===== config.mk =====
export PLATFORM = ihp-sg13g2
export DESIGN_NAME = dmem_access_ctrl
export DESIGN_NICKNAME = d
export VERILOG_FILES = /design/src/rtl/dmem_access_ctrl.sv
export SDC_FILE = /design/constraint.sdc
export NUM_CORES = 1
export LEC_CHECK = 0
export ABC_CLOCK_PERIOD_IN_PS = 9300
export CORE_UTILIZATION = 40
export DETAILED_ROUTE_END_ITERATION = 8
export DONT_BUFFER_PORTS = 1
export GPL_TIMING_DRIVEN = 0
export PLACE_DENSITY = 0.61
export SLEW_MARGIN = 30
export SYNTH_ARGS = -nofsm -noshare
export SYNTH_HDL_FRONTEND = slang
export SYNTH_SLANG_ARGS = --single-unit

===== constraint.sdc =====
create_clock -name clk -period 9.3 [get_ports clk]
set_clock_uncertainty 0.15 [all_clocks]
set_input_delay 2.79 -clock clk [delete_from_list [all_inputs] [get_ports clk]]
set_output_delay 2.79 -clock clk [all_outputs]
set_load 0.01 [all_outputs]

===== src/rtl/dmem_access_ctrl.sv =====
// MEM-stage data-memory sequencer: turns load/store control into a request/ready
// bus transaction, stalls the pipeline until it completes and records access errors.
module dmem_access_ctrl #(
    parameter int ADDR_W  = 32,
    parameter int TIMEOUT = 16,
    parameter int CNT_W   = 5
) (
    input  logic              clk,
    input  logic              rst,
    input  logic              MemWriteM,
    input  logic [1:0]        ResultSrcM,
    input  logic [31:0]       ALUresultM,
    input  logic [31:0]       WriteDataM,
    output logic              mem_req,
    output logic              mem_we,
    output logic [ADDR_W-1:0] mem_addr,
    output logic [31:0]       mem_wdata,
    input  logic              mem_ready,
    input  logic [31:0]       mem_rdata,
    output logic [31:0]       ReadDataM,
    output logic              StallM,
    output logic              misalign,
    output logic              bus_err,
    input  logic              err_clr
);

    typedef enum logic [1:0] {IDLE, REQ, DONE} state_t;

    state_t           state;
    logic [CNT_W-1:0] cnt;
    logic             is_load;
    logic             acc;
    logic             aligned;

    assign is_load = (ResultSrcM == 2'b01);
    assign acc     = MemWriteM | is_load;
    assign aligned = (ALUresultM[1:0] == 2'b00);

    // Combinational so the stall lands in the same cycle the access reaches MEM.
    assign StallM  = ((state == IDLE) && acc) || (state == REQ);

    always_ff @(posedge clk or posedge rst) begin
        if (rst) begin
            state     <= IDLE;
            cnt       <= '0;
            mem_req   <= 1'b0;
            mem_we    <= 1'b0;
            mem_addr  <= '0;
            mem_wdata <= '0;
            ReadDataM <= '0;
            misalign  <= 1'b0;
            bus_err   <= 1'b0;
        end else begin
            // Clear first so a set event later in this block takes priority.
            if (err_clr) begin
                misalign <= 1'b0;
                bus_err  <= 1'b0;
            end
            case (state)
                IDLE: begin
                    if (acc) begin
                        if (aligned) begin
                            state     <= REQ;
                            mem_req   <= 1'b1;
                            mem_we    <= MemWriteM;
                            mem_addr  <= {ALUresultM[ADDR_W-1:2], 2'b00};
                            mem_wdata <= WriteDataM;
                            cnt       <= '0;
                        end else begin
                            state     <= DONE;
                            misalign  <= 1'b1;
                            ReadDataM <= '0;
                        end
                    end
                end
                REQ: begin
                    if (mem_ready) begin
                        state     <= DONE;
                        mem_req   <= 1'b0;
                        mem_we    <= 1'b0;
                        mem_addr  <= '0;
                        mem_wdata <= '0;
                        if (!mem_we) begin
                            ReadDataM <= mem_rdata;
                        end
                    end else if (cnt == CNT_W'(TIMEOUT - 1)) begin
                        state     <= DONE;
                        mem_req   <= 1'b0;
                        mem_we    <= 1'b0;
                        mem_addr  <= '0;
                        mem_wdata <= '0;
                        bus_err   <= 1'b1;
                        ReadDataM <= '0;
                    end else begin
                        cnt <= cnt + 1'b1;
                    end
                end
                DONE: begin
                    // Unstalled advance cycle; the instruction leaves MEM here.
                    state <= IDLE;
                end
                default: begin
                    state <= IDLE;
                end
            endcase
        end
    end

endmodule


-- Yosys cells after proc, flatten, opt, wreduce, memory -nomap -nowiden
Index checks and enable logic that the tools add are counted.
- bits in registers: 107
- memory bits (writable): 0
- ROM bits: 0
- bits of input ports: 103
- memories: 0
- bits in latches: 0
- logic and storage cells: 69
- multiplexer cells: 39
- add/subtract/negate cells: 1
- divide/modulo/power cells: 0
- bitwise logic cells: 1
- $lt $le $gt $ge: 0
- reductions and logical operators: 9
- shift operators: 0
- multiply operators: 0
- equality and inequality tests: 10
- operator list (operator ; number):
    $mux W32 ; 10
    $pmux W32 S2 ; 3
    $mux W5 ; 4
    $mux W1 ; 14
    $ne A2 B2 Y1 const B ; 5
    $pmux W5 S2 ; 1
    $reduce_and A5 Y1 ; 2
    $mux W2 ; 4
    $add A5 B1 Y5 const B ; 1
    $eq A5 B4 Y1 const B ; 1
    $eq A2 B1 Y1 const B ; 2
    $logic_not A2 Y1 ; 2
    $pmux W1 S2 ; 2
    $pmux W2 S2 ; 1
    $reduce_and A4 Y1 ; 1
    $ne A3 B2 Y1 const B ; 1
    $ne A3 B3 Y1 const B ; 1
    $reduce_and A2 Y1 ; 1
    $reduce_bool A2 Y1 ; 1
    $logic_and A1 B1 Y1 ; 1
    $logic_or A1 B1 Y1 ; 1
    $or A1 B1 Y1 ; 1

-- Longest topological paths before layout
Gate-level depths: netlist of the first run.
- word-level depth: 4
- gate-level depth with buffers: 6

-- Worst setup path before layout of the first run
No wires, ideal clock.
- kind: input to output
- start point: input port ResultSrcM[1]
- end point: output port StallM
- path slack: 3285 ps
- cell stages on the path: 3
- data required time: 6360 ps
- data arrival time: 3075 ps
- cell sequence: nand2b_1 a21o_1 inv_1
- longest elaborated chain between the ends: 4
- RTL lines (what ; line ; text):
    start: declaration ; 11 ; input logic [1:0] ResultSrcM,
    $eq A2 B1 Y1 ; 35 ; assign is_load = (ResultSrcM == 2'b01);
    $or A1 B1 Y1 ; 36 ; assign acc = MemWriteM | is_load;
    $logic_and A1 B1 Y1 ; 40 ; assign StallM = ((state == IDLE) && acc) || (state == REQ);
    $logic_or A1 B1 Y1 ; 40 ;
    end: declaration ; 21 ; output logic StallM,
No other way between the ends.

-- Final worst setup path of the first run
Same ends and word-level chain as after synthesis.

==> results.py, run 1 <==
metrics = {
    "power": {
        "sw_frac_of_total": 0.260,
        "p_per_area_mw_per_mm2": 185,
        "irDropWorstVdd_mv": 1.96,
        "power.switching_w": 0.000452,
        "p_comb_frac": 0.213,
        "seqPwrFrac": 0.563,
        "power_frac_clock": 0.224,
        "internal-power_w": 0.00129,
        "cellLeakagePower_nw": 720,
    },
    "timing": {
        "tightest_slew_ns": 0.316,
        "final_hold_viol_count": 0,
        "setup_viol": 0,
        "period_needed_ns": 6.11,
        "fmax_ghz": 0.164,
        "relSlewSlack": 0.874,
        "rsz0062_at_grt": "no",
        "slew_viol_final": 0,
        "post-route-period-util": 0.657,
        "drv_fanout": 1,
        "hold_ws_ns": 0.145,
        "setup_tns_ns": 0,
    },
    "global_route": {
        "grt_max_degree": 17,
        "grt_usage": 0.0786,
        "overflow": 0,
        "grt_pass1_vias": 3402,
        "grt_pass1_wl_um": 27100,
        "antenna_found_initial": 0,
    },
    "critical_path": {
        "crit_required_ns": 6.36,
        "crit_arrival_ns": 3.17,
        "end_kind": "output port",
        "critPathKind": "in2out",
        "cp_max_fo": 3,
        "start_kind": "input pin",
    },
    "logic_synthesis": {
        "ys_top_cells_by_area": "dfrbpq_1 (62%), o21ai_1 (7.6%), nand3_1 (7.0%), mux2_1 (6.6%), inv_1 (4.6%)",
        "synth_cell_types": 21,
        "synth_top_area_frac": 0.623,
        "synthFlopType": "dfrbpq_1",
        "ys_seq_area_frac": 0.623,
        "synth_cells": 439,
        "synth_largest_area_cell": "dfrbpq_1",
        "synth.avg_cell_area_um2": 18.8,
        "syn_area_mm2": 0.00826,
        "yosys_warnings": 1,
        "ys_ff_latch": 105,
    },
    "detailed_routing": {
        "first_pass_iters": 4,
        "wire_per_inst_um": 37.1,
        "ant_nets": 0,
        "drt-total-wl_um": 18900,
        "vias": 3213,
        "via_per_inst": 6.30,
        "drc": 0,
        "drt_iter0_markers": 181,
    },
    "clock_network": {
        "clock_sinks": 105,
        "cts_buffer_depth": 2,
        "postCtsHoldBufs": 0,
        "cts_made_buffers": 17,
        "h-tree-depth": 4,
        "cts_setup_buffers": 0,
        "tritoncts": "built",
        "clock_latency_ns": 0.29,
        "root_buffer": "buf_8",
        "postCtsResizedCells": 0,
        "clk_pin_slew_ns": 0.03,
    },
    "cells_and_area": {
        "area_growth_pct": 13.7,
        "antenna_cells": 0,
        "final_util": 0.469,
        "layout_commonest_cell": "dfrbpq_1",
        "final_nets": 608,
        "final_cell_mix": "dfrbpq_1 (105), inv_1 (77), o21ai_1 (69)",
        "final_layout_size_suffix_gt1_frac": 0.0627,
    },
    "floorplan": {
        "core_mm2": 0.0200,
        "num_io_pins": 204,
        "die_area_mm2": 0.0319,
        "fp-row-count": 37,
        "chipWidth_um": 179,
        "die_h_um": 179,
        "start_util": 0.413,
        "tap_cells": 0,
    },
    "min_path": {
        "min_path_type": "reg2reg",
    },
    "place": {
        "place_congestion": 0.577,
        "dp_hpwl_um": 15300,
        "io_buffers": 0,
    },
    "job": {
        "max_cap_viol_count": 0,
    },
    "run_status": {
        "violations": "max-fanout violations",
        "status": "complete, but fails checks",
    },
}
[cell usage after synthesis, drive strengths merged, types with 2 or more instances]
cell type,count
dfrbpq,105
inv,70
o21ai,69
nand3,64
and2,37
mux2,32
buf,31
a221oi,6
nor2,6
a21oi,5
nand2b,5
a21o,2
nand2,2
[state kept, by name, summed over array words and instances, names as in the netlist]
signal,flops
ReadDataM,32
mem_wdata,32
mem_addr,30
cnt,5
state,2
bus_err,1
mem_req,1
mem_we,1
misalign,1
[worst max-delay path, cell delays in order]
cell,delay [ns]
nand2b_1,0.12
a21o_1,0.17
inv_1,0.09
[per-layer routing]
metal   GRT usage  wire [um]  vias to the layer above  share of wire
Metal1          -          -                     1669              -
Metal2      0.200      10600                     1512           0.56
Metal3      0.122       8240                       32           0.44
Metal4          0        123                        0         0.0065
Metal5          0          0                        -              0
[path summary, 6_finish.rpt]
kind / from / endpoint / slack, ns / depth (start not counted)
max: ResultSrcM[1] / StallM / 3.19 / 3
max reg2reg: cnt[0] / ReadDataM[2] / 7.63 / 6
min: cnt[3] / cnt[3] / 0.14 / 2
max in group asynchronous: rst / mem_addr[28] / 5.73 / 4
min in group asynchronous: rst / mem_addr[26] / 2.72 / 2
min reg2reg: cnt[3] / cnt[3] / 0.14 / 2
[metrics by stage]
stage                     worst slack (ns)  power, W  cells  instance area (um^2)
after floorplan                       3.28   0.00122    440                  8270
after global placement                3.20   0.00132    440                  8270
after detailed placement              3.19   0.00136    486                  8600
after CTS                             3.19   0.00176    510                  9390
after global routing                  3.15   0.00183    510                  9390
final                                 3.19   0.00174    510                  9390
[layout make-up]
type | count | area (um^2)
Fill cell | 1152 | 10600
Sequential cell | 105 | 5140
Multi-Input combinational cell | 232 | 2440
Clock buffer | 17 | 749
Inverter | 70 | 381
Timing Repair Buffer | 46 | 334
Buffer | 31 | 288
Clock inverter | 7 | 38.1
Tie cell | 2 | 14.5
[power groups by stage]
stage	sequential [W]	clock, W	combinational (W)
after floorplan	0.000945	0	0.000276
after global placement	0.000992	0	0.000330
after detailed placement	0.000989	0	0.000374
after CTS	0.000986	0.000399	0.000374
after global routing	0.000996	0.000412	0.000418
final	0.000979	0.000389	0.000370
[cell families after synthesis]
family                 Yosys count  share of synthesized area
AO/OA/AOI/OAI                   82                     0.0949
other                            1                   0.000879
buffers and inverters          101                     0.0811
multiplexers                    32                     0.0707
flip-flops                     105                      0.623
AND/OR/NAND/NOR                118                      0.130
Note: power is estimated with default switching activity, not from simulation.
==> run 2, diff against run 1 <==
--- a/config.mk
+++ b/config.mk
@@ -5,12 +5,13 @@
 export SDC_FILE = /design/constraint.sdc
 export NUM_CORES = 1
 export LEC_CHECK = 0
-export ABC_CLOCK_PERIOD_IN_PS = 9300
+export ABC_AREA = 1
+export ABC_CLOCK_PERIOD_IN_PS = 5500
 export CORE_UTILIZATION = 40
 export DETAILED_ROUTE_END_ITERATION = 8
 export DONT_BUFFER_PORTS = 1
 export GPL_TIMING_DRIVEN = 0
-export PLACE_DENSITY = 0.61
+export PLACE_DENSITY = 0.62
 export SLEW_MARGIN = 30
 export SYNTH_ARGS = -nofsm -noshare
 export SYNTH_HDL_FRONTEND = slang
==> constraint.sdc (replaced) <==
create_clock -name clk -period 5.5 [get_ports clk]
set_clock_uncertainty 0.15 [all_clocks]
set_input_delay 1.65 -clock clk [delete_from_list [all_inputs] [get_ports clk]]
set_output_delay 1.65 -clock clk [all_outputs]
set_load 0.01 [all_outputs]
==> run 2 against run 1 <==
- core utilization decreased by 1.1 points
- flip-flop and latch count did not move
- synthesized cell count increased by 19%
- first-iteration DRC count increased by 3.3%
- hold slack got worse by 0.0050 ns
- worst setup slack worse by 1.5 ns
- register-to-register slack got worse by 4.1 ns
- the run still ends with max-fanout violations unresolved
- final cell count up 18%
- critical endpoint unchanged
==> results.py, run 2 <==
metrics = {
    "critical_path": {
        "rrSetupSlack_ns": 3.58,
        "crit_arrival_ns": 1.99,
        "start_kind": "input pin",
        "end_kind": "output port",
        "crit_required_ns": 3.70,
        "cp_max_fo": 3,
        "critPathKind": "in2out",
    },
    "detailed_routing": {
        "via_per_inst": 5.94,
        "vias": 3571,
        "drc": 0,
        "wire_per_inst_um": 34.2,
        "drt-total-wl_um": 20600,
        "drt_iter0_markers": 187,
        "first_pass_iters": 4,
        "ant_nets": 0,
    },
    "global_route": {
        "grt-busiest-layer": "Metal2",
        "overflow": 0,
        "antenna_found_initial": 0,
        "grtUsagemetal2": 0.180,
        "use_metal3": 0.139,
        "grt_pass1_wl_um": 30800,
        "grt_pass1_vias": 3937,
        "grt_usage": 0.0789,
        "grt_max_degree": 17,
        "grt_use_metal4": 0,
    },
    "timing": {
        "hold_ws_ns": 0.140,
        "rsz0062_at_grt": "no",
        "period_needed_ns": 3.79,
        "relSlewSlack": 0.831,
        "tightest_slew_ns": 0.424,
        "drv_fanout": 1,
        "setup_viol": 0,
        "fmax_ghz": 0.264,
        "setup_tns_ns": 0,
        "final_hold_viol_count": 0,
        "post-route-period-util": 0.690,
        "slew_viol_final": 0,
    },
    "power": {
        "cellLeakagePower_nw": 855,
        "p_per_area_mw_per_mm2": 257,
        "irDropWorstVdd_mv": 3.38,
        "p_total_w": 0.00272,
    },
    "logic_synthesis": {
        "synthSimpleGateAreaFrac": 0.369,
        "ys_top_cells_by_count": "nand2_2 (157), dfrbpq_1 (105), nand3_1 (103), nand2_1 (55), nor2b_1 (33)",
        "synthFlopType": "dfrbpq_1",
        "syn_area_mm2": 0.00940,
        "synthMuxAreaShare": 0,
        "synth_comb_area_leader": "simple AND/OR/NAND/NOR gates",
        "synth_xor_area_frac": 0,
        "ys_seq_area_frac": 0.547,
        "ys_top_cells_by_area": "dfrbpq_1 (55%), nand2_2 (18%), nand3_1 (9.9%), nand2_1 (4.2%), buf_16 (3.4%)",
        "yosys_warnings": 1,
        "ys_ff_latch": 105,
        "synth_top_area_frac": 0.547,
        "synth_cells": 524,
        "synth_compound_area_frac": 0.00618,
        "synth_largest_area_cell": "dfrbpq_1",
        "synth.avg_cell_area_um2": 17.9,
        "synth.most_common_cell": "nand2_2",
        "synth_cell_types": 20,
    },
    "clock_network": {
        "tritoncts": "built",
        "postCtsResizedCells": 0,
        "clock_latency_ns": 0.31,
        "cts_setup_buffers": 0,
        "clk_pin_slew_ns": 0.03,
        "cts_made_buffers": 17,
        "root_buffer": "buf_8",
        "cts_buffer_depth": 2,
        "postCtsHoldBufs": 0,
        "h-tree-depth": 4,
        "clock_sinks": 105,
    },
    "run_status": {
        "violations": "max-fanout violations",
        "status": "complete, but fails checks",
    },
    "floorplan": {
        "die_h_um": 188,
        "num_io_pins": 204,
        "fp-row-count": 40,
        "start_util": 0.407,
        "chipWidth_um": 188,
        "core_mm2": 0.0231,
        "die_area_mm2": 0.0355,
        "tap_cells": 0,
    },
    "cells_and_area": {
        "final_cell_area_mm2": 0.0106,
        "final_layout_size_suffix_gt1_frac": 0.328,
        "layout_commonest_cell": "nand2_2",
        "antenna_cells": 0,
        "top_regs": "ReadDataM x32, mem_wdata x32, mem_addr x30",
        "final_nets": 699,
        "area_growth_pct": 12.5,
        "final_cell_mix": "nand2_2 (157), dfrbpq_1 (105), nand3_1 (103)",
    },
    "place": {
        "placed_area_mm2": 0.00979,
        "dp_hpwl_um": 16900,
        "io_buffers": 0,
        "place_congestion": 0.588,
    },
    "min_path": {
        "min_path_type": "reg2reg",
    },
    "job": {
        "max_cap_viol_count": 0,
    },
}
## run 2: final timing paths
kind                                     from            end  depth (start not counted)
worst max-delay path            ResultSrcM[1]         StallM                          5
min in group asynchronous                 rst  ReadDataM[29]                          2
worst min register to register         cnt[4]         cnt[4]                          2
max in group asynchronous                 rst  ReadDataM[21]                          4
worst max register to register       state[0]   mem_wdata[9]                         12
worst min-delay path                   cnt[4]         cnt[4]                          2
## run 2: final cells by class
cell class | instances | area, um^2
flip-flops and latches | 105 | 5140
clock inverters | 7 | 38.1
inverters | 15 | 87.1
clock buffers | 17 | 749
tie cells | 2 | 14.5
fillers | 1332 | 12500
plain buffers | 35 | 637
repair buffers | 52 | 377
multi-input cells | 368 | 3530
## run 2: cells by family (layout without fill, tap and decap cells)
group,count (synthesis),in the layout
other cells,1,2
compound gates,6,6
buf+inv,50,126
simple gates,362,362
flops,105,105
## run 2: critical path, stage by stage
cell     delay (ns)
inv_1          0.03
nand2_2        0.04
nand3_1        0.13
nand2_2        0.08
inv_1          0.08
## run 2: power by group
group / total [W] / internal (W) / switching, W
sequential: 0.00151 / 0.00134 / 0.000174
combinational: 0.000549 / 0.000259 / 0.000289
clock: 0.000659 / 0.000439 / 0.000219
total: 0.00272 / 0.00204 / 0.000682
## run 2: stage by stage
step	cells	setup WS, ns	util
6_report	601	1.71	0.458
5_1_grt	601	1.65	0.458
4_1_cts	601	1.69	0.458
3_5_place_dp	577	1.69	0.424
3_3_place_gp	525	0.999	0.408
2_1_floorplan	525	1.69	-
## run 2: per-layer routing
metal | wire length (um) | part of all wire | up-vias
Metal5 | 0 | 0 | -
Metal4 | 121 | 0.0059 | 0
Metal3 | 10300 | 0.50 | 16
Metal2 | 10200 | 0.49 | 1649
Metal1 | - | - | 1906
==> run 3, diff against run 2 <==
--- a/config.mk
+++ b/config.mk
@@ -6,12 +6,12 @@
 export NUM_CORES = 1
 export LEC_CHECK = 0
 export ABC_AREA = 1
-export ABC_CLOCK_PERIOD_IN_PS = 5500
+export ABC_CLOCK_PERIOD_IN_PS = 3900
 export CORE_UTILIZATION = 40
 export DETAILED_ROUTE_END_ITERATION = 8
 export DONT_BUFFER_PORTS = 1
 export GPL_TIMING_DRIVEN = 0
-export PLACE_DENSITY = 0.62
+export PLACE_DENSITY = 0.6
 export SLEW_MARGIN = 30
 export SYNTH_ARGS = -nofsm -noshare
 export SYNTH_HDL_FRONTEND = slang
==> constraint.sdc (replaced) <==
create_clock -name clk -period 3.9 [get_ports clk]
set_clock_uncertainty 0.15 [all_clocks]
set_input_delay 1.17 -clock clk [delete_from_list [all_inputs] [get_ports clk]]
set_output_delay 1.17 -clock clk [all_outputs]
set_load 0.01 [all_outputs]
==> run 3 against run 2 <==
- the flow still finishes with violations (max-fanout violations)
- largest power group unchanged
- highest routed layer unchanged
- clock power is 42% higher
- critical path depth did not move
- sequential power increased by 41%
- via count up 0.56%
- worst setup slack got worse by 0.62 ns
- die area unchanged
- flip-flop and latch count unchanged
- power rose by 41%
- register-to-register slack got worse by 1.6 ns
- design area is the same
==> results.py, run 3 (synthesized netlist as in run 2, its figures left out) <==
metrics = {
    "floorplan": {
        "die_h_um": 188,
        "tap_cells": 0,
        "num_io_pins": 204,
        "fp-row-count": 40,
        "core_mm2": 0.0231,
        "chipWidth_um": 188,
        "start_util": 0.407,
        "die_area_mm2": 0.0355,
    },
    "place": {
        "dp_hpwl_um": 17000,
        "place_congestion": 0.583,
        "io_buffers": 0,
    },
    "timing": {
        "setup_tns_ns": 0,
        "fmax_ghz": 0.355,
        "drv_fanout": 1,
        "period_needed_ns": 2.82,
        "rsz0062_at_grt": "no",
        "final_hold_viol_count": 0,
        "relSlewSlack": 0.812,
        "tightest_slew_ns": 0.473,
        "slew_viol_final": 0,
        "setup_viol": 0,
        "post-route-period-util": 0.722,
    },
    "detailed_routing": {
        "drc": 0,
        "via_per_inst": 5.98,
        "first_pass_iters": 4,
        "drt_iter0_markers": 164,
        "drt-total-wl_um": 20700,
        "ant_nets": 0,
        "wire_per_inst_um": 34.4,
        "vias": 3591,
    },
    "clock_network": {
        "postCtsHoldBufs": 0,
        "cts_buffer_depth": 2,
        "clk_pin_slew_ns": 0.03,
        "cts_made_buffers": 17,
        "tritoncts": "built",
        "postCtsResizedCells": 0,
        "h-tree-depth": 4,
        "cts_setup_buffers": 0,
        "clock_latency_ns": 0.30,
        "root_buffer": "buf_8",
        "clock_sinks": 105,
    },
    "global_route": {
        "grt_pass1_wl_um": 30900,
        "grt_max_degree": 17,
        "overflow": 0,
        "grt_usage": 0.0796,
        "grt_pass1_vias": 3920,
        "antenna_found_initial": 0,
    },
    "critical_path": {
        "crit_required_ns": 2.58,
        "critPathKind": "in2out",
        "start_kind": "input pin",
        "cp_max_fo": 3,
        "end_kind": "output port",
        "crit_arrival_ns": 1.50,
    },
    "cells_and_area": {
        "seq_area_mm2": 0.00514,
        "layout_commonest_cell": "nand2_2",
        "area_growth_pct": 12.5,
        "final_nets": 699,
        "fill_cells": 1341,
        "antenna_cells": 0,
        "top_regs": "ReadDataM x32, mem_wdata x32, mem_addr x30",
        "final_cell_mix": "nand2_2 (157), dfrbpq_1 (105), nand3_1 (103)",
        "final_layout_size_suffix_gt1_frac": 0.328,
        "multi_input_area_mm2": 0.00353,
    },
    "min_path": {
        "min_path_type": "reg2reg",
    },
    "power": {
        "power.switching_w": 0.000968,
        "internal-power_w": 0.00287,
        "irDropWorstVdd_mv": 4.22,
        "p_comb_frac": 0.201,
        "seqPwrFrac": 0.555,
        "cellLeakagePower_nw": 855,
        "sw_frac_of_total": 0.252,
        "p_per_area_mw_per_mm2": 363,
        "p_total_w": 0.00384,
        "power_frac_clock": 0.244,
    },
    "run_status": {
        "status": "complete, but fails checks",
        "violations": "max-fanout violations",
    },
    "job": {
        "max_cap_viol_count": 0,
    },
}
==> run 3: metal layers <==
metal	up-vias	global-route usage	wire, um
Metal3	24	0.134	9910
Metal2	1662	0.190	10600
Metal5	-	0	0
Metal4	0	0.000251	139
Metal1	1905	-	-
==> run 3: cell type report <==
| cell class | count | area share |
|---|---|---|
| buffer | 35 | 0.0602 |
| clock buffer | 17 | 0.0709 |
| clock inverter | 7 | 0.00360 |
| inverter | 15 | 0.00824 |
| multi-input combinational | 368 | 0.334 |
| sequential | 105 | 0.486 |
| tie | 2 | 0.00137 |
| timing repair buffer | 52 | 0.0357 |
==> run 3: worst paths after layout <==
| path | startpoint | end | slack [ns] | cells after the start |
|---|---|---|---|---|
| worst max-delay path | ResultSrcM[1] | StallM | 1.08 | 5 |
| worst min-delay path | cnt[4] | cnt[4] | 0.12 | 2 |
| worst max register to register | state[0] | mem_wdata[18] | 1.96 | 12 |
| worst min register to register | cnt[4] | cnt[4] | 0.12 | 2 |
| max in group asynchronous | rst | ReadDataM[12] | 1.65 | 6 |
| min in group asynchronous | rst | mem_wdata[29] | 1.18 | 3 |
==> run 3: metrics by stage <==
step                area [um^2]  setup slack [ns]  hold slack, ns  instances  utilization
detailed placement         9790              1.06           0.113        577        0.424
global route              10600              1.02           0.143        601        0.458
finish                    10600              1.08           0.123        601        0.458
CTS                       10600              1.06           0.122        601        0.458
global placement           9410            -0.126           0.112        525        0.408
floorplan                  9410             0.567          0.0990        525            -
==> run 3: power groups by stage <==
stage | Combinational [W] | Sequential (W) | Clock (W)
floorplan | 0.000614 | 0.00207 | 0
global placement | 0.000707 | 0.00216 | 0
detailed placement | 0.000786 | 0.00216 | 0
CTS | 0.000786 | 0.00215 | 0.000961
global route | 0.000854 | 0.00216 | 0.000999
finish | 0.000774 | 0.00213 | 0.000936
==> run 3: worst max-delay path, stage by stage <==
cell     delay, ns
inv_1         0.03
nand2_2       0.04
nand3_1       0.11
nand2_2       0.08
inv_1         0.08
